This run uses the IHP SG13G2 PDK with a modified .lib file. The gates' delay, capacitance and power values were changed, so the results differ from those of the original IHP SG13G2. The other PDK files (.lef, .gds, wire RC) are unchanged.

## config.mk

```make
export PLATFORM = ihp-sg13g2
export DESIGN_NAME = karatsuba_mul_seq_flat
export DESIGN_NICKNAME = d
export VERILOG_FILES = /design/src/rtl/karatsuba_pkg.sv /design/src/rtl/karatsuba_mul_seq_if.sv /design/src/rtl/karatsuba_shared_mul.sv /design/src/rtl/karatsuba_mul_seq.sv /design/src/flat_wrapper.sv
export SDC_FILE = /design/constraint.sdc
export NUM_CORES = 1
export LEC_CHECK = 0
export BUFFER_PORTS_ARGS = -buffer_cell sg13g2_buf_1
export CAP_MARGIN = 10
export CORE_MARGIN = 18
export CORE_UTILIZATION = 46
export DETAILED_ROUTE_END_ITERATION = 10
export HOLD_SLACK_MARGIN = 0.12
export LIB_FILES = /design/modified/sg13g2_stdcell_typ_1p20V_25C.lib
export SYNTH_ARGS = -nofsm -noshare
export SYNTH_HDL_FRONTEND = slang
export SYNTH_HIERARCHICAL = 1
export SYNTH_SLANG_ARGS = --single-unit
```

## constraint.sdc

```tcl
create_clock -name clk -period 15.2 [get_ports clk]
set_input_delay 1.52 -clock clk [delete_from_list [all_inputs] [get_ports clk]]
set_output_delay 1.52 -clock clk [all_outputs]
set_load 0.02 [all_outputs]
```

## src/rtl/karatsuba_pkg.sv

```systemverilog
// Shared constants for the sequential Karatsuba multiplier.
// FSM state encoding plus width helpers for the half-word datapath.
package karatsuba_pkg;

  localparam logic [2:0] S_IDLE    = 3'd0;
  localparam logic [2:0] S_MUL_Z0  = 3'd1;
  localparam logic [2:0] S_MUL_Z2  = 3'd2;
  localparam logic [2:0] S_MUL_M   = 3'd3;
  localparam logic [2:0] S_COMBINE = 3'd4;
  localparam logic [2:0] S_DONE    = 3'd5;

  function automatic int half_w(input int w);
    return w / 2;
  endfunction

  function automatic int prod_w(input int h);
    return 2 * h;
  endfunction

  function automatic int m_w(input int h);
    return 2 * h + 2;
  endfunction

endpackage

```

## src/rtl/karatsuba_mul_seq_if.sv

```systemverilog
// Operand/result handshake bundle for karatsuba_mul_seq.
// master drives in_valid/a/b/out_ready (and tc with KARATSUBA_SIGNED_EN).
interface karatsuba_mul_seq_if #(
  parameter int WIDTH = 16
);
  logic               in_valid;
  logic               in_ready;
  logic [WIDTH-1:0]   a;
  logic [WIDTH-1:0]   b;
  logic               out_valid;
  logic               out_ready;
  logic [2*WIDTH-1:0] p;
  logic               busy;
`ifdef KARATSUBA_SIGNED_EN
  logic               tc;

  modport master (
    output in_valid, a, b, tc, out_ready,
    input  in_ready, out_valid, p, busy
  );
  modport slave (
    input  in_valid, a, b, tc, out_ready,
    output in_ready, out_valid, p, busy
  );
`else
  modport master (
    output in_valid, a, b, out_ready,
    input  in_ready, out_valid, p, busy
  );
  modport slave (
    input  in_valid, a, b, out_ready,
    output in_ready, out_valid, p, busy
  );
`endif
endinterface

```

## src/rtl/karatsuba_shared_mul.sv

```systemverilog
// Combinational (HALF+1)x(HALF+1) unsigned multiply, reused 3x per op.
// Ports: x_i, y_i operands; p_o full 2*HALF+2 bit product.
module karatsuba_shared_mul #(
  parameter int HALF = 8
) (
  input  logic [HALF:0]     x_i,
  input  logic [HALF:0]     y_i,
  output logic [2*HALF+1:0] p_o
);

  assign p_o = x_i * y_i;

endmodule

```

## src/rtl/karatsuba_mul_seq.sv

```systemverilog
// Multi-cycle Karatsuba multiplier: z0, z2, m on one shared multiplier.
// Ports: clk, rst (async, high), bus (slave handshake). KARATSUBA_SIGNED_EN adds tc.
module karatsuba_mul_seq
  import karatsuba_pkg::*;
#(
  parameter int WIDTH        = 16,
  parameter bit HOLD_ON_IDLE = 1'b1
) (
  input  logic           clk,
  input  logic           rst,
  karatsuba_mul_seq_if.slave bus
);

  localparam int HALF = half_w(WIDTH);
  localparam int PW   = prod_w(HALF);
  localparam int MW   = m_w(HALF);
  localparam int W2   = 2 * WIDTH;

  logic [2:0]      state_q, state_d;
  logic [HALF-1:0] a0_q, a1_q, b0_q, b1_q;
  logic [HALF:0]   sa_q, sb_q;
  logic [PW-1:0]   z0_q, z2_q;
  logic [MW-1:0]   m_q;
  logic [W2-1:0]   p_q;
  logic            ov_q;

  logic [WIDTH-1:0] opa, opb;
  logic [HALF:0]    mx, my;
  logic [MW-1:0]    mp;
  logic [MW-1:0]    z1;
  logic [W2-1:0]    prod, pres;
  logic             in_ready, accept, handoff;

  assign in_ready = (state_q == S_IDLE) ||
                    ((state_q == S_DONE) && bus.out_ready);
  assign accept   = bus.in_valid & in_ready;
  assign handoff  = ov_q & bus.out_ready;

  assign bus.in_ready  = in_ready;
  assign bus.out_valid = ov_q;
  assign bus.p         = p_q;
  assign bus.busy      = (state_q != S_IDLE);

`ifdef KARATSUBA_SIGNED_EN
  logic neg_q, neg_d;

  // Magnitude of the most negative value still fits in WIDTH unsigned bits.
  always_comb begin
    opa   = bus.a;
    opb   = bus.b;
    neg_d = 1'b0;
    if (bus.tc) begin
      if (bus.a[WIDTH-1]) opa = -bus.a;
      if (bus.b[WIDTH-1]) opb = -bus.b;
      neg_d = bus.a[WIDTH-1] ^ bus.b[WIDTH-1];
    end
  end

  assign pres = neg_q ? -prod : prod;
`else
  assign opa  = bus.a;
  assign opb  = bus.b;
  assign pres = prod;
`endif

  always_comb begin
    mx = sa_q;
    my = sb_q;
    case (state_q)
      S_MUL_Z0: begin
        mx = {1'b0, a0_q};
        my = {1'b0, b0_q};
      end
      S_MUL_Z2: begin
        mx = {1'b0, a1_q};
        my = {1'b0, b1_q};
      end
      default: ;
    endcase
  end

  karatsuba_shared_mul #(
    .HALF (HALF)
  ) u_mul (
    .x_i (mx),
    .y_i (my),
    .p_o (mp)
  );

  // m >= z0 + z2 always, so z1 never wraps.
  assign z1 = m_q - {2'b00, z0_q} - {2'b00, z2_q};

  assign prod = ({{(W2-PW){1'b0}}, z2_q} << WIDTH)
              + ({{(W2-MW){1'b0}}, z1}   << HALF)
              +  {{(W2-PW){1'b0}}, z0_q};

  always_comb begin
    state_d = state_q;
    case (state_q)
      S_IDLE:    if (accept) state_d = S_MUL_Z0;
      S_MUL_Z0:  state_d = S_MUL_Z2;
      S_MUL_Z2:  state_d = S_MUL_M;
      S_MUL_M:   state_d = S_COMBINE;
      S_COMBINE: state_d = S_DONE;
      S_DONE:
        if (handoff) state_d = accept ? S_MUL_Z0 : S_IDLE;
      default:   state_d = S_IDLE;
    endcase
  end

  always_ff @(posedge clk or posedge rst) begin
    if (rst) begin
      state_q <= S_IDLE;
      a0_q    <= '0;
      a1_q    <= '0;
      b0_q    <= '0;
      b1_q    <= '0;
      sa_q    <= '0;
      sb_q    <= '0;
      z0_q    <= '0;
      z2_q    <= '0;
      m_q     <= '0;
      p_q     <= '0;
      ov_q    <= 1'b0;
`ifdef KARATSUBA_SIGNED_EN
      neg_q   <= 1'b0;
`endif
    end else begin
      state_q <= state_d;
      if (accept) begin
        a0_q <= opa[HALF-1:0];
        a1_q <= opa[WIDTH-1:HALF];
        b0_q <= opb[HALF-1:0];
        b1_q <= opb[WIDTH-1:HALF];
        sa_q <= {1'b0, opa[HALF-1:0]} + {1'b0, opa[WIDTH-1:HALF]};
        sb_q <= {1'b0, opb[HALF-1:0]} + {1'b0, opb[WIDTH-1:HALF]};
`ifdef KARATSUBA_SIGNED_EN
        neg_q <= neg_d;
`endif
      end
      if (state_q == S_MUL_Z0) z0_q <= mp[PW-1:0];
      if (state_q == S_MUL_Z2) z2_q <= mp[PW-1:0];
      if (state_q == S_MUL_M)  m_q  <= mp;
      if (state_q == S_COMBINE) begin
        p_q  <= pres;
        ov_q <= 1'b1;
      end else if (handoff) begin
        ov_q <= 1'b0;
        if (!HOLD_ON_IDLE) p_q <= '0;
      end
    end
  end

endmodule

```

## src/flat_wrapper.sv

```systemverilog
// flat-port wrapper written by rule: the top's interface ports become plain ports
module karatsuba_mul_seq_flat import karatsuba_pkg::*;
#(
  parameter int WIDTH        = 16,
  parameter bit HOLD_ON_IDLE = 1'b1
)
  (clk, rst, bus_in_valid, bus_a, bus_b, bus_out_ready, bus_in_ready, bus_out_valid, bus_p, bus_busy);
  karatsuba_mul_seq_if #(.WIDTH(WIDTH)) bus_i ();
  input  logic clk;
  input  logic rst;
  input wire logic [$bits(bus_i.in_valid)-1:0] bus_in_valid;
  input wire logic [$bits(bus_i.a)-1:0] bus_a;
  input wire logic [$bits(bus_i.b)-1:0] bus_b;
  input wire logic [$bits(bus_i.out_ready)-1:0] bus_out_ready;
  output wire logic [$bits(bus_i.in_ready)-1:0] bus_in_ready;
  output wire logic [$bits(bus_i.out_valid)-1:0] bus_out_valid;
  output wire logic [$bits(bus_i.p)-1:0] bus_p;
  output wire logic [$bits(bus_i.busy)-1:0] bus_busy;
  assign bus_i.in_valid = bus_in_valid;
  assign bus_i.a = bus_a;
  assign bus_i.b = bus_b;
  assign bus_i.out_ready = bus_out_ready;
  assign bus_in_ready = bus_i.in_ready;
  assign bus_out_valid = bus_i.out_valid;
  assign bus_p = bus_i.p;
  assign bus_busy = bus_i.busy;
  karatsuba_mul_seq #(.WIDTH(WIDTH), .HOLD_ON_IDLE(HOLD_ON_IDLE)) u_core (.clk(clk), .rst(rst), .bus(bus_i));
endmodule
```

## ihp-sg13g2_excerpts/config.mk

```make
# From ihp-sg13g2/config.mk (excerpt)
# A value set with ?= is a default, which the design's own settings replace.
export DONT_USE_CELLS += \
sg13g2_lgcp_1 \
sg13g2_sighold \
sg13g2_slgcp_1 \
sg13g2_dfrbp_2
export IO_PLACER_V ?= Metal2
export IO_PLACER_H ?= Metal3
export CORE_MARGIN ?= 17.5
export PLACE_DENSITY ?= 0.65
export MIN_ROUTING_LAYER    ?= Metal2
export MAX_ROUTING_LAYER    ?= Metal5
```

## ihp-sg13g2_excerpts/tech.lef

```lef
# From ihp-sg13g2/lef/sg13g2_tech.lef (excerpt)
LAYER Metal1
  TYPE ROUTING ;
  DIRECTION HORIZONTAL ;
  PITCH 0.42 ;
  WIDTH 0.16 ;
END Metal1
LAYER Metal2
  TYPE ROUTING ;
  DIRECTION VERTICAL ;
  PITCH 0.48 ;
  WIDTH 0.20 ;
END Metal2
LAYER Metal3
  TYPE ROUTING ;
  DIRECTION HORIZONTAL ;
  PITCH 0.42 ;
  WIDTH 0.20 ;
END Metal3
LAYER Metal4
  TYPE ROUTING ;
  DIRECTION VERTICAL ;
  PITCH 0.48 ;
  WIDTH 0.20 ;
END Metal4
LAYER Metal5
  TYPE ROUTING ;
  DIRECTION HORIZONTAL ;
  PITCH 0.42 ;
  WIDTH 0.20 ;
END Metal5
# From ihp-sg13g2/lef/sg13g2_stdcell.lef (excerpt)
SITE CoreSite
  CLASS CORE ;
  SIZE 0.48 BY 3.78 ;
END CoreSite
```

## ihp-sg13g2_excerpts/setRC.tcl

```tcl
# From ihp-sg13g2/setRC.tcl (excerpt)
# Resistance in kohm and capacitance in pF, per um of wire. Final timing uses extracted values instead.
set_layer_rc -layer Metal2 -resistance 2.53519E-03 -capacitance 1.69121E-04
set_layer_rc -layer Metal3 -resistance 1.54329E-03 -capacitance 1.82832E-04
set_layer_rc -layer Metal4 -resistance 6.31424E-04 -capacitance 1.66454E-04
set_layer_rc -layer Metal5 -resistance 6.84051E-04 -capacitance 8.57431E-05
set_wire_rc -signal -resistance 2.07259E-03 -capacitance 1.73072E-04
set_wire_rc -clock -resistance 2.48603E-03 -capacitance 1.44812E-04
```

## ihp-sg13g2_excerpts/modified/cells.lib

```liberty
/* Modified .lib (not the original IHP SG13G2 values) */
/* Excerpt of the modified library that the flow read. It holds, for a selection of cell families,
   the type with the most total area after synthesis of the first run. It also covers part of the
   worst setup path after layout of the first run. Delay tables are given for some arcs of that
   path, cut to the rows and columns near its slews and loads. Where several tables fit an arc's
   edges, the slowest sets its delay; tables that set no delay on this path are left out. The other
   tables are samples, cut to their first index points. Everything else is left out. */
/* /design/modified/sg13g2_stdcell_typ_1p20V_25C.lib (modified) */
library (sg13g2_stdcell_typ_1p20V_25C) {
  delay_model : table_lookup;
  capacitive_load_unit (1,pf);
  leakage_power_unit : "1pW";
  time_unit : "1ns";
  voltage_unit : "1V";
  input_threshold_pct_fall : 50;
  input_threshold_pct_rise : 50;
  nom_voltage : 1.2;
  output_threshold_pct_fall : 50;
  output_threshold_pct_rise : 50;
  slew_lower_threshold_pct_fall : 20;
  slew_lower_threshold_pct_rise : 20;
  slew_upper_threshold_pct_fall : 80;
  slew_upper_threshold_pct_rise : 80;
  power_lut_template (POWER_7x7ds1) {
    variable_1 : input_transition_time;
    variable_2 : total_output_net_capacitance;
  }
  lu_table_template (TIMING_DELAY_7x7ds1) {
    variable_1 : input_net_transition;
    variable_2 : total_output_net_capacitance;
  }
  power_lut_template (passive_POWER_7x1ds1) {
    variable_1 : input_transition_time;
  }
  cell (sg13g2_a21oi_1) {
    area : 9.072;
    cell_leakage_power : 50.3699;
    pin (Y) {
      direction : "output";
      function : "!((A1*A2)+B1)";
    }
    pin (A1) {
      direction : "input";
      capacitance : 0.0030742;
    }
    pin (A2) {
      direction : "input";
      capacitance : 0.00311048;
    }
    pin (B1) {
      direction : "input";
      capacitance : 0.00293586;
    }
  }
  cell (sg13g2_a22oi_1) {
    area : 10.8486;
    pin (Y) {
      direction : "output";
      function : "!((A1*A2)+(B1*B2))";
      timing () {
        related_pin : "B1";
        timing_sense : negative_unate;
        timing_type : combinational;
        when : "(A1 * !A2)";
        cell_rise (TIMING_DELAY_7x7ds1) {
          index_1 ("0.174, 0.3294");
          index_2 ("0.001, 0.0234, 0.039, 0.0648");
          values ( \
            "0.130144, 0.311561, 0.421013, 0.599902", \
            "0.16488, 0.385336, 0.503892, 0.687286" \
          );
        }
      }
    }
    pin (A1) {
      direction : "input";
      capacitance : 0.00316568;
    }
    pin (A2) {
      direction : "input";
      capacitance : 0.0031576;
    }
    pin (B1) {
      direction : "input";
      capacitance : 0.00309863;
    }
    pin (B2) {
      direction : "input";
      capacitance : 0.0030757;
    }
  }
  cell (sg13g2_and2_1) {
    area : 9.072;
    cell_leakage_power : 96.327;
    pin (X) {
      direction : "output";
      function : "(A*B)";
      timing () {
        related_pin : "B";
        timing_sense : positive_unate;
        timing_type : combinational;
        cell_fall (TIMING_DELAY_7x7ds1) {
          index_1 ("0.0186, 0.0966, 0.174");
          index_2 ("0.0234, 0.039");
          values ( \
            "0.191103, 0.247889", \
            "0.251128, 0.308147", \
            "0.291375, 0.348588" \
          );
        }
      }
    }
    pin (A) {
      direction : "input";
      capacitance : 0.00190692;
    }
    pin (B) {
      direction : "input";
      capacitance : 0.00190209;
    }
  }
  cell (sg13g2_buf_1) {
    area : 7.2576;
    cell_leakage_power : 59.5712;
    pin (X) {
      direction : "output";
      function : "A";
      timing () {
        related_pin : "A";
        timing_sense : positive_unate;
        timing_type : combinational;
        cell_rise (TIMING_DELAY_7x7ds1) {
          index_1 ("0.174, 0.3294, 0.6408");
          index_2 ("0.001, 0.0234, 0.039");
          values ( \
            "0.132849, 0.218597, 0.274359", \
            "0.170122, 0.259461, 0.315118", \
            "0.220232, 0.31873, 0.37391" \
          );
        }
      }
    }
    pin (A) {
      direction : "input";
      capacitance : 0.00172018;
    }
  }
  cell (sg13g2_dfrbpq_1) {
    area : 48.9888;
    cell_leakage_power : 372.677;
    pin (Q) {
      direction : "output";
      function : "IQ";
      timing () {
        related_pin : "CLK";
        timing_sense : non_unate;
        timing_type : rising_edge;
        cell_rise (TIMING_DELAY_7x7ds1) {
          index_1 ("0.0186, 0.0966, 0.174");
          index_2 ("0.0234, 0.039, 0.0648");
          values ( \
            "0.31461, 0.376118, 0.478174", \
            "0.368777, 0.43045, 0.531997", \
            "0.405055, 0.466713, 0.568244" \
          );
        }
      }
    }
    pin (CLK) {
      direction : "input";
      capacitance : 0.00235423;
      internal_power () {
        rise_power (passive_POWER_7x1ds1) {
          index_1 ("0.0186, 0.0966, 0.174");
          values ( \
            "0.00938978, 0.00906142, 0.00908386" \
          );
        }
      }
    }
    pin (D) {
      direction : "input";
      capacitance : 0.00120668;
    }
    pin (RESET_B) {
      direction : "input";
      capacitance : 0.00432366;
    }
    ff (IQ,IQN) {
      clear : "RESET_B'";
      clocked_on : "CLK";
      next_state : "D";
    }
  }
  cell (sg13g2_inv_1) {
    area : 5.4432;
    cell_leakage_power : 36.5419;
    pin (Y) {
      direction : "output";
      function : "!(A)";
      timing () {
        related_pin : "A";
        timing_sense : negative_unate;
        timing_type : combinational;
        cell_fall (TIMING_DELAY_7x7ds1) {
          index_1 ("0.0186, 0.0966, 0.174, 0.3294");
          index_2 ("0.001, 0.0234");
          values ( \
            "0.0176966, 0.0642119", \
            "0.0353189, 0.104886", \
            "0.0448621, 0.135187", \
            "0.0569316, 0.180528" \
          );
        }
      }
    }
    pin (A) {
      direction : "input";
      capacitance : 0.00217926;
    }
  }
  cell (sg13g2_mux2_1) {
    area : 18.144;
    cell_leakage_power : 177.364;
    pin (X) {
      direction : "output";
      function : "(!S*A0)+(S*A1)";
      timing () {
        related_pin : "S";
        timing_sense : negative_unate;
        timing_type : combinational;
        when : "(A0 * !A1)";
        cell_rise (TIMING_DELAY_7x7ds1) {
          index_1 ("0.0186, 0.0966");
          index_2 ("0.001, 0.0234");
          values ( \
            "0.156009, 0.249485", \
            "0.200965, 0.294582" \
          );
        }
      }
    }
    pin (A0) {
      direction : "input";
      capacitance : 0.00244688;
    }
    pin (A1) {
      direction : "input";
      capacitance : 0.00253846;
    }
    pin (S) {
      direction : "input";
      capacitance : 0.00444427;
    }
  }
  cell (sg13g2_nand2_1) {
    area : 7.2576;
    cell_leakage_power : 63.3716;
    pin (Y) {
      direction : "output";
      function : "!(A*B)";
    }
    pin (A) {
      direction : "input";
      capacitance : 0.00308795;
    }
    pin (B) {
      direction : "input";
      capacitance : 0.00318659;
    }
  }
  cell (sg13g2_nand3_1) {
    area : 9.072;
    pin (Y) {
      direction : "output";
      function : "!(A*B*C)";
      timing () {
        related_pin : "A";
        timing_sense : negative_unate;
        timing_type : combinational;
        cell_fall (TIMING_DELAY_7x7ds1) {
          index_1 ("0.174, 0.3294");
          index_2 ("0.001, 0.0234");
          values ( \
            "0.125881, 0.370924", \
            "0.158975, 0.457474" \
          );
        }
      }
    }
    pin (A) {
      direction : "input";
      capacitance : 0.00308135;
    }
    pin (B) {
      direction : "input";
      capacitance : 0.00322015;
    }
    pin (C) {
      direction : "input";
      capacitance : 0.00318771;
    }
  }
  cell (sg13g2_nor2_1) {
    area : 7.2576;
    cell_leakage_power : 36.4863;
    pin (Y) {
      direction : "output";
      function : "!(A+B)";
      timing () {
        related_pin : "B";
        timing_sense : negative_unate;
        timing_type : combinational;
        cell_fall (TIMING_DELAY_7x7ds1) {
          index_1 ("0.174, 0.3294");
          index_2 ("0.001, 0.0234");
          values ( \
            "0.0681795, 0.192696", \
            "0.0860865, 0.256949" \
          );
        }
      }
    }
    pin (A) {
      direction : "input";
      capacitance : 0.00307109;
    }
    pin (B) {
      direction : "input";
      capacitance : 0.00294825;
    }
  }
  cell (sg13g2_o21ai_1) {
    area : 9.072;
    cell_leakage_power : 65.8528;
    pin (Y) {
      direction : "output";
      function : "!((A1+A2)*B1)";
      timing () {
        related_pin : "A2";
        timing_sense : negative_unate;
        timing_type : combinational;
        cell_rise (TIMING_DELAY_7x7ds1) {
          index_1 ("0.0186, 0.0966, 0.174");
          index_2 ("0.0234, 0.039");
          values ( \
            "0.337528, 0.505028", \
            "0.393108, 0.561157", \
            "0.4474, 0.616133" \
          );
        }
      }
      internal_power () {
        related_pin : "B1";
        rise_power (POWER_7x7ds1) {
          index_1 ("0.0186, 0.0966, 0.174");
          index_2 ("0.001, 0.0234");
          values ( \
            "0.00148448, 0.00193465", \
            "0.00135005, 0.00172776", \
            "0.00148002, 0.00160096" \
          );
        }
      }
    }
    pin (A1) {
      direction : "input";
      capacitance : 0.00337155;
    }
    pin (A2) {
      direction : "input";
      capacitance : 0.0033406;
    }
    pin (B1) {
      direction : "input";
      capacitance : 0.00320963;
    }
  }
  cell (sg13g2_or2_1) {
    area : 9.072;
    cell_leakage_power : 74.6817;
    pin (X) {
      direction : "output";
      function : "(A+B)";
      timing () {
        related_pin : "A";
        timing_sense : positive_unate;
        timing_type : combinational;
        cell_rise (TIMING_DELAY_7x7ds1) {
          index_1 ("0.0186, 0.0966");
          index_2 ("0.001, 0.0234");
          values ( \
            "0.079477, 0.172501", \
            "0.131878, 0.225639" \
          );
        }
      }
    }
    pin (A) {
      direction : "input";
      capacitance : 0.00195031;
    }
    pin (B) {
      direction : "input";
      capacitance : 0.00181472;
    }
  }
  cell (sg13g2_xnor2_1) {
    area : 14.5152;
    cell_leakage_power : 77.9068;
    pin (Y) {
      direction : "output";
      function : "!(A^B)";
      timing () {
        related_pin : "B";
        timing_sense : non_unate;
        timing_type : combinational;
        cell_rise (TIMING_DELAY_7x7ds1) {
          index_1 ("0.0186, 0.0966, 0.174");
          index_2 ("0.001, 0.0234");
          values ( \
            "0.0598678, 0.228867", \
            "0.0958077, 0.274603", \
            "0.118348, 0.318131" \
          );
        }
      }
      internal_power () {
        related_pin : "B";
        rise_power (POWER_7x7ds1) {
          index_1 ("0.0186, 0.0966, 0.174");
          index_2 ("0.001, 0.0234");
          values ( \
            "0.00509098, 0.00506982", \
            "0.00487518, 0.00497608", \
            "0.00487875, 0.004985" \
          );
        }
      }
    }
    pin (A) {
      direction : "input";
      capacitance : 0.0059591;
    }
    pin (B) {
      direction : "input";
      capacitance : 0.00539361;
    }
  }
}
```

Results with the modified .lib:
; ---- Use of the excerpt's cells after synthesis of the first run
[synth_cell_usage]
columns = cell, n, total_area_um2
row1 = dfrbpq_1, 136, 6662.5
row2 = xnor2_1, 191, 2772.4
row3 = o21ai_1, 206, 1868.8
row4 = nand2_1, 214, 1553.1
row5 = mux2_1, 77, 1397.1
row6 = a21oi_1, 94, 852.8
row7 = nor2_1, 113, 820.1
row8 = buf_1, 93, 675.0
row9 = a22oi_1, 53, 575.0
row10 = nand3_1, 48, 435.5
row11 = inv_1, 77, 419.1
row12 = and2_1, 40, 362.9
row13 = or2_1, 32, 290.3
row14 = other types (23), 369, 4610.4
row15 = total, 1743, 23294.9

; ---- Slew, load and delay along the final worst setup path of the first run
; With extracted wires. A load is pins plus wire; the timer also models wire resistance, so a delay can differ from the table's value at that load.
[layout_launch]
path_kind = register -> register
launch_clk_at_ns = 0.4434
[layout_path_arcs]
columns = cell, arc, edges, input_wire_delay_ns, in_slew_ns, output_load_pF, cell_delay_ns
row1 = dfrbpq_1, CLK->Q, rise->rise, 0.0000, 0.0359, 0.0318, 0.3596
row2 = nor2_1, B->Y, rise->fall, 0.0001, 0.1907, 0.0100, 0.1224
row3 = and2_1, B->X, fall->fall, 0.0000, 0.0861, 0.0365, 0.2904
row4 = nor2_1, B->Y, fall->rise, 0.0009, 0.1928, 0.0095, 0.1720
row5 = inv_1, A->Y, rise->fall, 0.0001, 0.1483, 0.0207, 0.1148
row6 = buf_1, A->X, fall->fall, 0.0001, 0.0915, 0.0249, 0.1832
row7 = buf_1, A->X, fall->fall, 0.0003, 0.1070, 0.0347, 0.2178
row8 = o21ai_1, A2->Y, fall->rise, 0.0002, 0.1450, 0.0320, 0.5195
row9 = buf_1, A->X, rise->rise, 0.0005, 0.5306, 0.0336, 0.3336
row10 = buf_1, A->X, rise->rise, 0.0007, 0.1858, 0.0209, 0.2120
row11 = a22oi_1, A1->Y, rise->fall, 0.0001, 0.1205, 0.0041, 0.1171
row12 = o21ai_1, A2->Y, fall->rise, 0.0000, 0.1683, 0.0265, 0.4770
row13 = [... 5 more ...], n/a, n/a, n/a, n/a, n/a, n/a
row14 = o21ai_1, A1->Y, fall->rise, 0.0002, 0.2750, 0.0115, 0.3406
row15 = nand3_1, A->Y, rise->fall, 0.0001, 0.2677, 0.0132, 0.2967
row16 = a22oi_1, B1->Y, fall->rise, 0.0002, 0.2434, 0.0248, 0.3547
row17 = a221oi_1, B2->Y, rise->fall, 0.0003, 0.3095, 0.0066, 0.1915
row18 = nor3_2, A->Y, fall->rise, 0.0000, 0.1528, 0.0400, 0.3568
row19 = a21oi_1, A2->Y, rise->fall, 0.0017, 0.3524, 0.0054, 0.1788
row20 = a221oi_1, A2->Y, fall->rise, 0.0000, 0.1082, 0.0172, 0.3565
row21 = nor2_2, B->Y, rise->fall, 0.0004, 0.3259, 0.0090, 0.1154
row22 = mux2_1, S->X, fall->rise, 0.0001, 0.0917, 0.0063, 0.2201
row23 = xnor2_1, B->Y, rise->rise, 0.0000, 0.0589, 0.0116, 0.1612
row24 = nand2_1, A->Y, rise->fall, 0.0000, 0.1865, 0.0037, 0.1234
row25 = o21ai_1, B1->Y, fall->rise, 0.0000, 0.0919, 0.0020, 0.0825
[layout_capture]
t_arrival_ns = 7.5155
required_time_ns = 15.4377
slack_ns = 7.9221

Results with the modified .lib:
==> flow_summary_export.csv, run 1 <==
group,metric,value,unit
worst_setup_path,worstPathBufferInverterCount,5,
sta,finalCriticalPeriod,7.278,ns
placed_design,buffer_ports.inserted,70,
cts,cts_clock_pin_slew_for_the_worst_setup_and_hold_paths,0.04,ns
worst_setup_path,critical_path.max_fanout,8,
status,run_status,"finished, violations left",
run,maxCapViolations,0,
synthesis,ys_dominant_reg_cell,"dfrbpq_1",
cells_and_area,finalNetCount,1866,
sta,max_freq,0.1374,GHz
synthesis,synth_nets,1779,
sta,worst_slack,7.922,ns
sta,slew_violations,0,
die,placeableCoreArea,0.05010,mm²
worst_setup_path,setup.worst_path.start_class,"register",
global_route,number_of_global_route_vias_before_repair,11620,
worst_setup_path,worstSetupPathType,"register to register",
route,drt-wirelength-per-cell,25.78,µm
synthesis,most_instantiated_library_cell_after_synthesis,"nand2_1",
route,drc,0,
hold_path,hold_path_startpoint,"u_core/sb_q[0]",
cts,cts.root.buffer_cell,"buf_8",
hold_path,hold_path_class,"register to register",
route,ant_nets,0,
synthesis,synthesis.yosys.warnings,5,
synthesis,synth.ff_latch_count,136,
route,route.final.wire_length,47320,µm
synthesis,yosys.area.top_type,"dfrbpq_1",
die,top_level_ports,71,
route,metal4_wirelength,2640,µm
cells_and_area,areaGrowthSynthToFinish,5.755,%
sta,rsz_0062_raised_after_global_routing,"no",
cts,post_cts.repair.setup_buffers,0,
synthesis,synth_top_cells_by_count,"nand2_1, o21ai_1, xnor2_1",
worst_setup_path,cp_top_family,"compound AO/OA/AOI/OAI gates",
sta,worst_slew_pin_slew,1.003,ns
cts,cts_resized,0,
die,total_number_of_placement_rows,59,
cells_and_area,fraction_of_layout_instances_using_a_drive_strength_above_1,3.595,%
worst_setup_path,max_stage_delay,0.52,ns
synthesis,synthDominantCellAreaShare,28.60,%
route,vias_per_cell,6.661,
synthesis,synth_sequential_area_ratio,28.60,%
placed_design,gp_routability_congestion,0.5277,
worst_setup_path,worst_ep_arrival_time,7.52,ns
cts,tritoncts.num_buffers,49,
cts,htree_levels,5,
die,nWellTaps,0,
sta,drv_fanout,1,
cts,clk_latency,0.45,ns
worst_setup_path,worstSetupEndpointType,"register",
sta,fin_skew,0.01076,ns
die,dieArea,0.06814,mm²
route,metal3RoutedLength,20160,µm
synthesis,synth_cell_area,0.02330,mm²
placed_design,dpl_worst_slack,8.040,ns
die,dieWidth,261.0,µm
global_route,grt_start_max_net_pins,17,
status,violations,"fanout limit",
cells_and_area,n_antenna_cell,0,
cts,cts_max_path_buffers,3,
worst_setup_path,cp_slowest_cell,"o21ai_1",
cts,tritoncts,"built",
route,dr_total_vias,12230,
global_route,globalRouteTotalUtil,8.939,%
route,number_of_drc_violations_after_detailed_routing_iteration_0,833,
global_route,grt_antenna_before_repair,0,
cts,cts-hold-fix-buffers,0,
worst_setup_path,launch_point_of_the_worst_path,"u_core/state_q[2]",
worst_setup_path,most_used_cell_cp,"o21ai_1",
global_route,grt_first_pass_wirelength,74400,µm
sta,final_setup_vio_count,0,
route,route.layer.metal2.wl,24520,µm
sta,finalCritPeriodShare,47.88,%
die,die_ht,261.0,µm
sta,setup_total_negative_slack,0,ns
synthesis,yosys-top-cells-area,"dfrbpq_1, xnor2_1, o21ai_1",
worst_setup_path,critical_path_required,15.44,ns
route,detail_route.first_pass.iterations,4,
sta,max-slew-margin-rel,59.99,%
die,initial_cell_density_of_the_core,46.50,%
global_route,global_route.overflow_total,0,
worst_setup_path,r2r_start,"u_core/state_q[2]",
placed_design,post-dp-hpwl,38140,µm
sta,final-hold-violation-count,0,
synthesis,yosysUniqueCellTypes,36,
cts,clock_sink_count,136,
cells_and_area,fillCellCount,3036,
synthesis,postSynthCellCount,1743,
synthesis,synthesis.area_per_instance,13.37,µm²
-- worst min-delay path: stages, from the launching register on --
cell and delay (ns):
dfrbpq_1 0.24, inv_1 0.04, a21oi_1 0.06
-- flip-flops by register name, summed over array words and instances (netlist names) --
signal                cells
u_core/z2_q              16
u_core/m_q               18
u_core/b1_q               8
u_core/bus.out_valid      1
u_core/sb_q               9
u_core/bus.p             32
u_core/b0_q               8
u_core/sa_q               9
u_core/z0_q              16
u_core/a1_q               8
u_core/state_q            3
u_core/a0_q               8
-- per-stage QoR --
step,instances,cell area (µm²),utilization (%),hold slack [ns]
after floorplan,1743,23300,-,0.3554
after global routing,1836,24640,49.18,0.4079
after CTS,1836,24640,49.18,0.3891
after detailed placement,1779,23090,46.09,0.3762
final,1836,24640,49.18,0.3847
after global placement,1779,23090,46.09,0.3738
-- layer usage --
layer | part of all wire [%] | global-route usage, %
Metal3 | 43 | 13.72
Metal4 | 5.6 | 0.4060
Metal5 | 0.013 | 0
Metal2 | 52 | 22.64
-- cells in the final DEF, fill, tap and decap left out, drive strengths merged, types with 36 or more instances in the layout --
cell | netlist | layout
buf | 150 | 235
dfrbpq | 136 | 136
xor2 | 53 | 53
a21oi | 98 | 98
and2 | 40 | 40
nand2 | 218 | 218
a22oi | 53 | 53
xnor2 | 191 | 191
mux2 | 77 | 77
nor2 | 116 | 116
nand4 | 36 | 36
nand3 | 48 | 48
inv | 77 | 85
o21ai | 206 | 206
-- logic make-up after synthesis --
logic type                synth area share [%]
and+or+nand+nor                          24.02
DFF                                      28.60
buffers and inverters                    8.482
xor gates and xnor gates                 15.20
AOI/OAI and AO/OA                        17.70
muxes                                    5.997
-- worst paths after layout --
path / cells past startpoint / to / slack, ns
worst min-delay path: 2 / u_core/sb_q[0] / 0.38
min in group asynchronous: 2 / u_core/z0_q[13] / 1.46
worst max register to register: 28 / u_core/z2_q[15] / 7.92
worst max-delay path: 28 / u_core/z2_q[15] / 7.92
max in group asynchronous: 6 / u_core/b0_q[4] / 12.55
worst min register to register: 2 / u_core/sb_q[0] / 0.38
-- layout make-up --
type / instances / area [µm²] / share of cell area (%)
clock buffer: 49 / 1504 / 6.105
clock inverter: 8 / 43.55 / 0.1767
inverter: 77 / 419.1 / 1.701
multi-input combinational: 1380 / 14660 / 59.50
sequential: 136 / 6662 / 27.04
timing repair buffer: 186 / 1350 / 5.479
Power of run 1 is left out: the tool's default activity adds up to more than one toggle a clock period on the data nets, which glitch-free logic cannot reach.
==> run 2: changes to the inputs <==
--- a/config.mk
+++ b/config.mk
@@ -5,6 +5,7 @@
 export SDC_FILE = /design/constraint.sdc
 export NUM_CORES = 1
 export LEC_CHECK = 0
+export ABC_AREA = 1
 export BUFFER_PORTS_ARGS = -buffer_cell sg13g2_buf_1
 export CAP_MARGIN = 10
 export CORE_MARGIN = 18
==> constraint.sdc (replaced) <==
create_clock -name clk -period 7.3 [get_ports clk]
set_input_delay 0.73 -clock clk [delete_from_list [all_inputs] [get_ports clk]]
set_output_delay 0.73 -clock clk [all_outputs]
set_load 0.02 [all_outputs]
Results with the modified .lib:
==> flow_summary_export.csv, run 2 <==
group,metric,value,unit
cells_and_area,flip_flop_count_of_the_largest_register_all_copies_and_words_added,32,
sta,max_freq,0.1896,GHz
cts,cts_resized,0,
worst_setup_path,max_stage_delay,0.40,ns
cts,cts.root.buffer_cell,"buf_8",
synthesis,yosys.area.top_type,"dfrbpq_1",
worst_setup_path,cell_count_along_the_critical_path,37,
placed_design,buffer_ports.inserted,70,
worst_setup_path,critical_path.max_fanout,8,
worst_setup_path,setup.worst_path.start_class,"register",
global_route,grt_antenna_before_repair,0,
sta,finalCriticalPeriod,5.275,ns
worst_setup_path,critical_path_required,7.58,ns
global_route,grt_start_max_net_pins,17,
route,route.layer.metal2.wl,17450,µm
route,detail_route.first_pass.iterations,4,
route,ant_nets,0,
sta,final_setup_vio_count,0,
status,violations,"fanout limit",
die,placeableCoreArea,0.04097,mm²
worst_setup_path,worstSetupEndpointType,"register",
synthesis,synth_sequential_area_ratio,34.54,%
route,dr_total_vias,8888,
route,metal3RoutedLength,13680,µm
sta,finalCritPeriodShare,72.27,%
worst_setup_path,worstSetupPathType,"register to register",
synthesis,synth_top_cells_by_count,"nor2_1, a21oi_1, inv_1",
sta,drv_fanout,1,
synthesis,synthesis.yosys.warnings,5,
cells_and_area,leading_cell_type_in_the_layout_fill_and_taps_excluded,"nor2_1",
die,top_level_ports,71,
worst_setup_path,cp_top_family,"simple AND/OR/NAND/NOR gates",
synthesis,yosysUniqueCellTypes,32,
route,number_of_drc_violations_after_detailed_routing_iteration_0,381,
synthesis,synthDominantCellAreaShare,34.54,%
global_route,grt_first_pass_wirelength,52250,µm
die,dieWidth,240.8,µm
cells_and_area,fraction_of_layout_instances_using_a_drive_strength_above_1,11.37,%
route,vias_per_cell,5.676,
status,run_status,"finished, violations left",
synthesis,postSynthCellCount,1435,
global_route,fraction_of_metal2_tracks_used_by_global_routing,18.47,%
global_route,grt_busiest_layer,"Metal2",
global_route,globalRouteTotalUtil,7.436,%
global_route,globalRoutemetal3Util,11.89,%
synthesis,yosys-top-cells-area,"dfrbpq_1, nor2_1, xnor2_1",
cts,clock_sink_count,136,
cells_and_area,finalNetCount,1596,
route,drt-wirelength-per-cell,20.32,µm
cts,tritoncts,"built",
global_route,global_route.overflow_total,0,
route,drc,0,
sta,setup_total_negative_slack,0,ns
cts,cts_clock_pin_slew_for_the_worst_setup_and_hold_paths,0.03,ns
sta,slew_violations,0,
cts,htree_levels,5,
sta,max-slew-margin-rel,68.70,%
synthesis,synth_nets,1471,
cts,clk_latency,0.45,ns
sta,rsz_0062_raised_after_global_routing,"no",
die,die_ht,240.8,µm
global_route,metal4_usage,0.08288,%
die,dieArea,0.05797,mm²
cts,tritoncts.num_buffers,49,
run,maxCapViolations,0,
worst_setup_path,most_used_cell_cp,"nor2b_2",
worst_setup_path,worstPathBufferInverterCount,6,
cts,cts-hold-fix-buffers,0,
synthesis,synthesis.area_per_instance,13.44,µm²
sta,worst_slew_pin_slew,0.7849,ns
cts,cts_max_path_buffers,3,
hold_path,hold_path_class,"register to register",
worst_setup_path,reg2regPathDepth,37,
sta,final-hold-violation-count,0,
worst_setup_path,cp_slowest_cell,"nand2_1",
placed_design,gp_routability_congestion,0.5204,
placed_design,post-dp-hpwl,25830,µm
die,initial_cell_density_of_the_core,47.09,%
die,total_number_of_placement_rows,53,
cts,post_cts.repair.setup_buffers,0,
cells_and_area,layout.cells.most_common_list,"nor2_1, a21oi_1, inv_1",
route,route.final.wire_length,31820,µm
cells_and_area,areaGrowthSynthToFinish,9.162,%
synthesis,most_instantiated_library_cell_after_synthesis,"nor2_1",
die,nWellTaps,0,
synthesis,synth.ff_latch_count,136,
synthesis,synth_cell_area,0.01929,mm²
route,metal4_wirelength,690,µm
worst_setup_path,worst_ep_arrival_time,5.56,ns
global_route,number_of_global_route_vias_before_repair,9011,
cells_and_area,n_antenna_cell,0,
synthesis,ys_dominant_reg_cell,"dfrbpq_1",
hold_path,whs_path_depth,2,
sta,fin_skew,0.01227,ns
[run 2: cell type report]
class / instances / area [µm²]
fill: 2457 / 19910
multi-input combinational: 1085 / 10950
sequential: 136 / 6662
clock buffer: 49 / 1504
timing repair buffer: 134 / 972.5
inverter: 154 / 927.2
clock inverter: 8 / 43.55
[run 2: final timing paths]
kind	slack (ns)	endpoint	startpoint
min	0.40	u_core/sa_q[8]	u_core/sa_q[8]
min reg2reg	0.40	u_core/sa_q[8]	u_core/sa_q[8]
max in group asynchronous	4.94	u_core/bus.p[25]	rst
max	2.02	u_core/m_q[16]	u_core/state_q[0]
max reg2reg	2.02	u_core/m_q[16]	u_core/state_q[0]
min in group asynchronous	0.64	u_core/b0_q[3]	rst
[run 2: logic make-up after synthesis]
| kind of cell | share of synthesized area (%) |
|---|---|
| and+or+nand+nor | 27.79 |
| AOI/OAI and AO/OA | 11.10 |
| buffers and inverters | 8.711 |
| xor gates and xnor gates | 14.37 |
| DFF | 34.54 |
| muxes | 3.481 |
[run 2: metal layers]
metal	part of all wire (%)	vias to the layer above
Metal5	0	-
Metal3	43	109
Metal2	55	3913
Metal1	-	4866
Metal4	2.2	0
[run 2: worst min-delay path, cell delays in order (launching register included)]
cell and delay (ns):
dfrbpq_1 0.23, inv_1 0.04, a22oi_1 0.07
[run 2: per-stage QoR]
stage	cells	util [%]	hold WS, ns	area (µm²)	setup slack [ns]
6_report	1566	51.40	0.3994	21060	2.025
3_5_place_dp	1509	47.62	0.3916	19510	2.084
3_3_place_gp	1509	47.62	0.3930	19510	2.263
2_1_floorplan	1435	-	0.3628	19290	3.106
5_1_grt	1566	51.40	0.4314	21060	1.444
4_1_cts	1566	51.40	0.4034	21060	2.075
Power of run 2 is left out for the same reason.
==> run 3: changes to the inputs <==
--- a/config.mk
+++ b/config.mk
@@ -5,7 +5,7 @@
 export SDC_FILE = /design/constraint.sdc
 export NUM_CORES = 1
 export LEC_CHECK = 0
-export ABC_AREA = 1
+export ABC_AREA = 0
 export BUFFER_PORTS_ARGS = -buffer_cell sg13g2_buf_1
 export CAP_MARGIN = 10
 export CORE_MARGIN = 18
==> constraint.sdc (replaced) <==
create_clock -name clk -period 5.35 [get_ports clk]
set_input_delay 0.535 -clock clk [delete_from_list [all_inputs] [get_ports clk]]
set_output_delay 0.535 -clock clk [all_outputs]
set_load 0.02 [all_outputs]
Results with the modified .lib:
==> flow_summary_export.csv, run 3 (synthesis gave the netlist of run 1 again) <==
group,metric,value,unit
global_route,grt_start_max_net_pins,17,
sta,slew_violations,0,
cts,tritoncts,"built",
worst_setup_path,max_stage_delay,0.29,ns
route,vias_per_cell,6.329,
cts,htree_levels,5,
global_route,global_route.overflow_total,0,
worst_setup_path,critical_path.max_fanout,8,
route,metal4_wirelength,2814,µm
hold_path,hold_path_class,"primary input to register",
cts,cts_clock_pin_slew_for_the_worst_setup_and_hold_paths,0.04,ns
placed_design,place.detailed.instances,1909,
die,nWellTaps,0,
global_route,grt_antenna_before_repair,0,
cells_and_area,flip_flop_count_of_the_largest_register_all_copies_and_words_added,32,
global_route,globalRouteTotalUtil,9.299,%
route,dr_total_vias,13100,
cells_and_area,fillCellCount,2869,
route,detail_route.first_pass.iterations,5,
sta,final_setup_vio_count,9,
sta,fin_skew,0.01575,ns
die,dieWidth,261.0,µm
route,drc,0,
sta,max_freq,0.1825,GHz
cells_and_area,fraction_of_layout_instances_using_a_drive_strength_above_1,8.551,%
cells_and_area,leading_cell_type_in_the_layout_fill_and_taps_excluded,"buf_1",
route,drt-wirelength-per-cell,24.04,µm
die,total_number_of_placement_rows,59,
die,placeableCoreArea,0.05010,mm²
worst_setup_path,cp_slowest_cell,"dfrbpq_2",
worst_setup_path,setup.worst_path.start_class,"register",
die,top_level_ports,71,
cells_and_area,n_antenna_cell,0,
cells_and_area,layout.cells.most_common_list,"buf_1, o21ai_1, nand2_1",
die,die_ht,261.0,µm
sta,holdWs,0.3849,ns
status,violations,"fanout limit, setup timing",
route,route.layer.metal2.wl,26960,µm
status,run_status,"finished, violations left",
worst_setup_path,reg2regPathDepth,30,
cts,cts-hold-fix-buffers,0,
sta,max-slew-margin-rel,75.80,%
worst_setup_path,worstSetupEndpointType,"register",
cts,clk_latency,0.45,ns
die,dieArea,0.06814,mm²
placed_design,gp_routability_congestion,0.5288,
placed_design,dpl_worst_slack,-0.2906,ns
placed_design,buffer_ports.inserted,70,
sta,finalCritPeriodShare,102.4,%
worst_setup_path,worstSetupPathType,"register to register",
cells_and_area,final_core_utilization,53.59,%
cts,clock_sink_count,136,
cells_and_area,areaGrowthSynthToFinish,15.25,%
route,route.final.wire_length,49750,µm
route,ant_nets,0,
run,maxCapViolations,0,
die,initial_cell_density_of_the_core,46.50,%
worst_setup_path,most_used_cell_cp,"o21ai_1",
sta,finalCriticalPeriod,5.479,ns
cts,cts.root.buffer_cell,"buf_8",
cells_and_area,finalNetCount,2100,
cts,cts_max_path_buffers,3,
global_route,grt_first_pass_wirelength,77490,µm
worst_setup_path,worst_ep_arrival_time,5.72,ns
worst_setup_path,critical_path_required,5.59,ns
global_route,number_of_global_route_vias_before_repair,12270,
placed_design,post-dp-hpwl,38940,µm
sta,worst_slack,-0.1293,ns
route,number_of_drc_violations_after_detailed_routing_iteration_0,819,
route,metal3RoutedLength,19930,µm
cells_and_area,finish.cell_count_without_fillers,2070,
cts,tritoncts.num_buffers,49,
sta,rsz_0062_raised_after_global_routing,"yes",
sta,drv_fanout,1,
hold_path,whs_path_depth,3,
sta,worst_slew_pin_slew,0.6068,ns
sta,final-hold-violation-count,0,
## run 3: per-layer routing
layer   GRT usage [%]  part of all wire, %  vias to the layer above
Metal2          24.26                   54                     5944
Metal1              -                    -                     6703
Metal4         0.4377                  5.7                        8
Metal5              0                0.094                        -
Metal3          13.70                   40                      447
## run 3: worst paths after layout
check                                       start               end  slack (ns)
worst max register to register  u_core/state_q[2]   u_core/z2_q[14]       -0.13
max in group asynchronous                     rst   u_core/bus.p[7]        3.32
worst min-delay path                    bus_b[15]    u_core/b1_q[7]        0.38
worst min register to register   u_core/bus.p[22]  u_core/bus.p[22]        0.38
min in group asynchronous                     rst    u_core/a0_q[4]        0.49
worst max-delay path            u_core/state_q[2]   u_core/z2_q[14]       -0.13
## run 3: cell type report
class	count	area [µm²]	area share [%]
inverter	77	420.9	1.568
clock inverter	8	43.55	0.1622
timing repair buffer	420	3438	12.81
sequential	136	6666	24.83
clock buffer	49	1504	5.602
multi-input combinational	1380	14780	55.03
## run 3: critical path, delay by kind of cell, from the launching register on
family | cells | cell delay, ns
xor+xnor | 2 | 0.44
buf+inv | 7 | 1.11
flops | 1 | 0.29
simple gates | 8 | 1.37
compound gates | 13 | 2.05
## run 3: timing repair
action                                 CTS  global route
setup endpoints to repair               11            24
endpoints found under the hold margin    0             0
pin swaps                               48            76
resized for setup                       46            44
setup buffers                           61            44
## run 3: per-stage QoR
step | instance area [µm²] | TNS [ns]
floorplan | 23310 | 0
global placement | 24080 | -0.4092
detailed placement | 24080 | -2.608
CTS | 26320 | 0
global route | 26850 | -6.287
finish | 26850 | -0.4829
Power of run 3 is left out for the same reason.
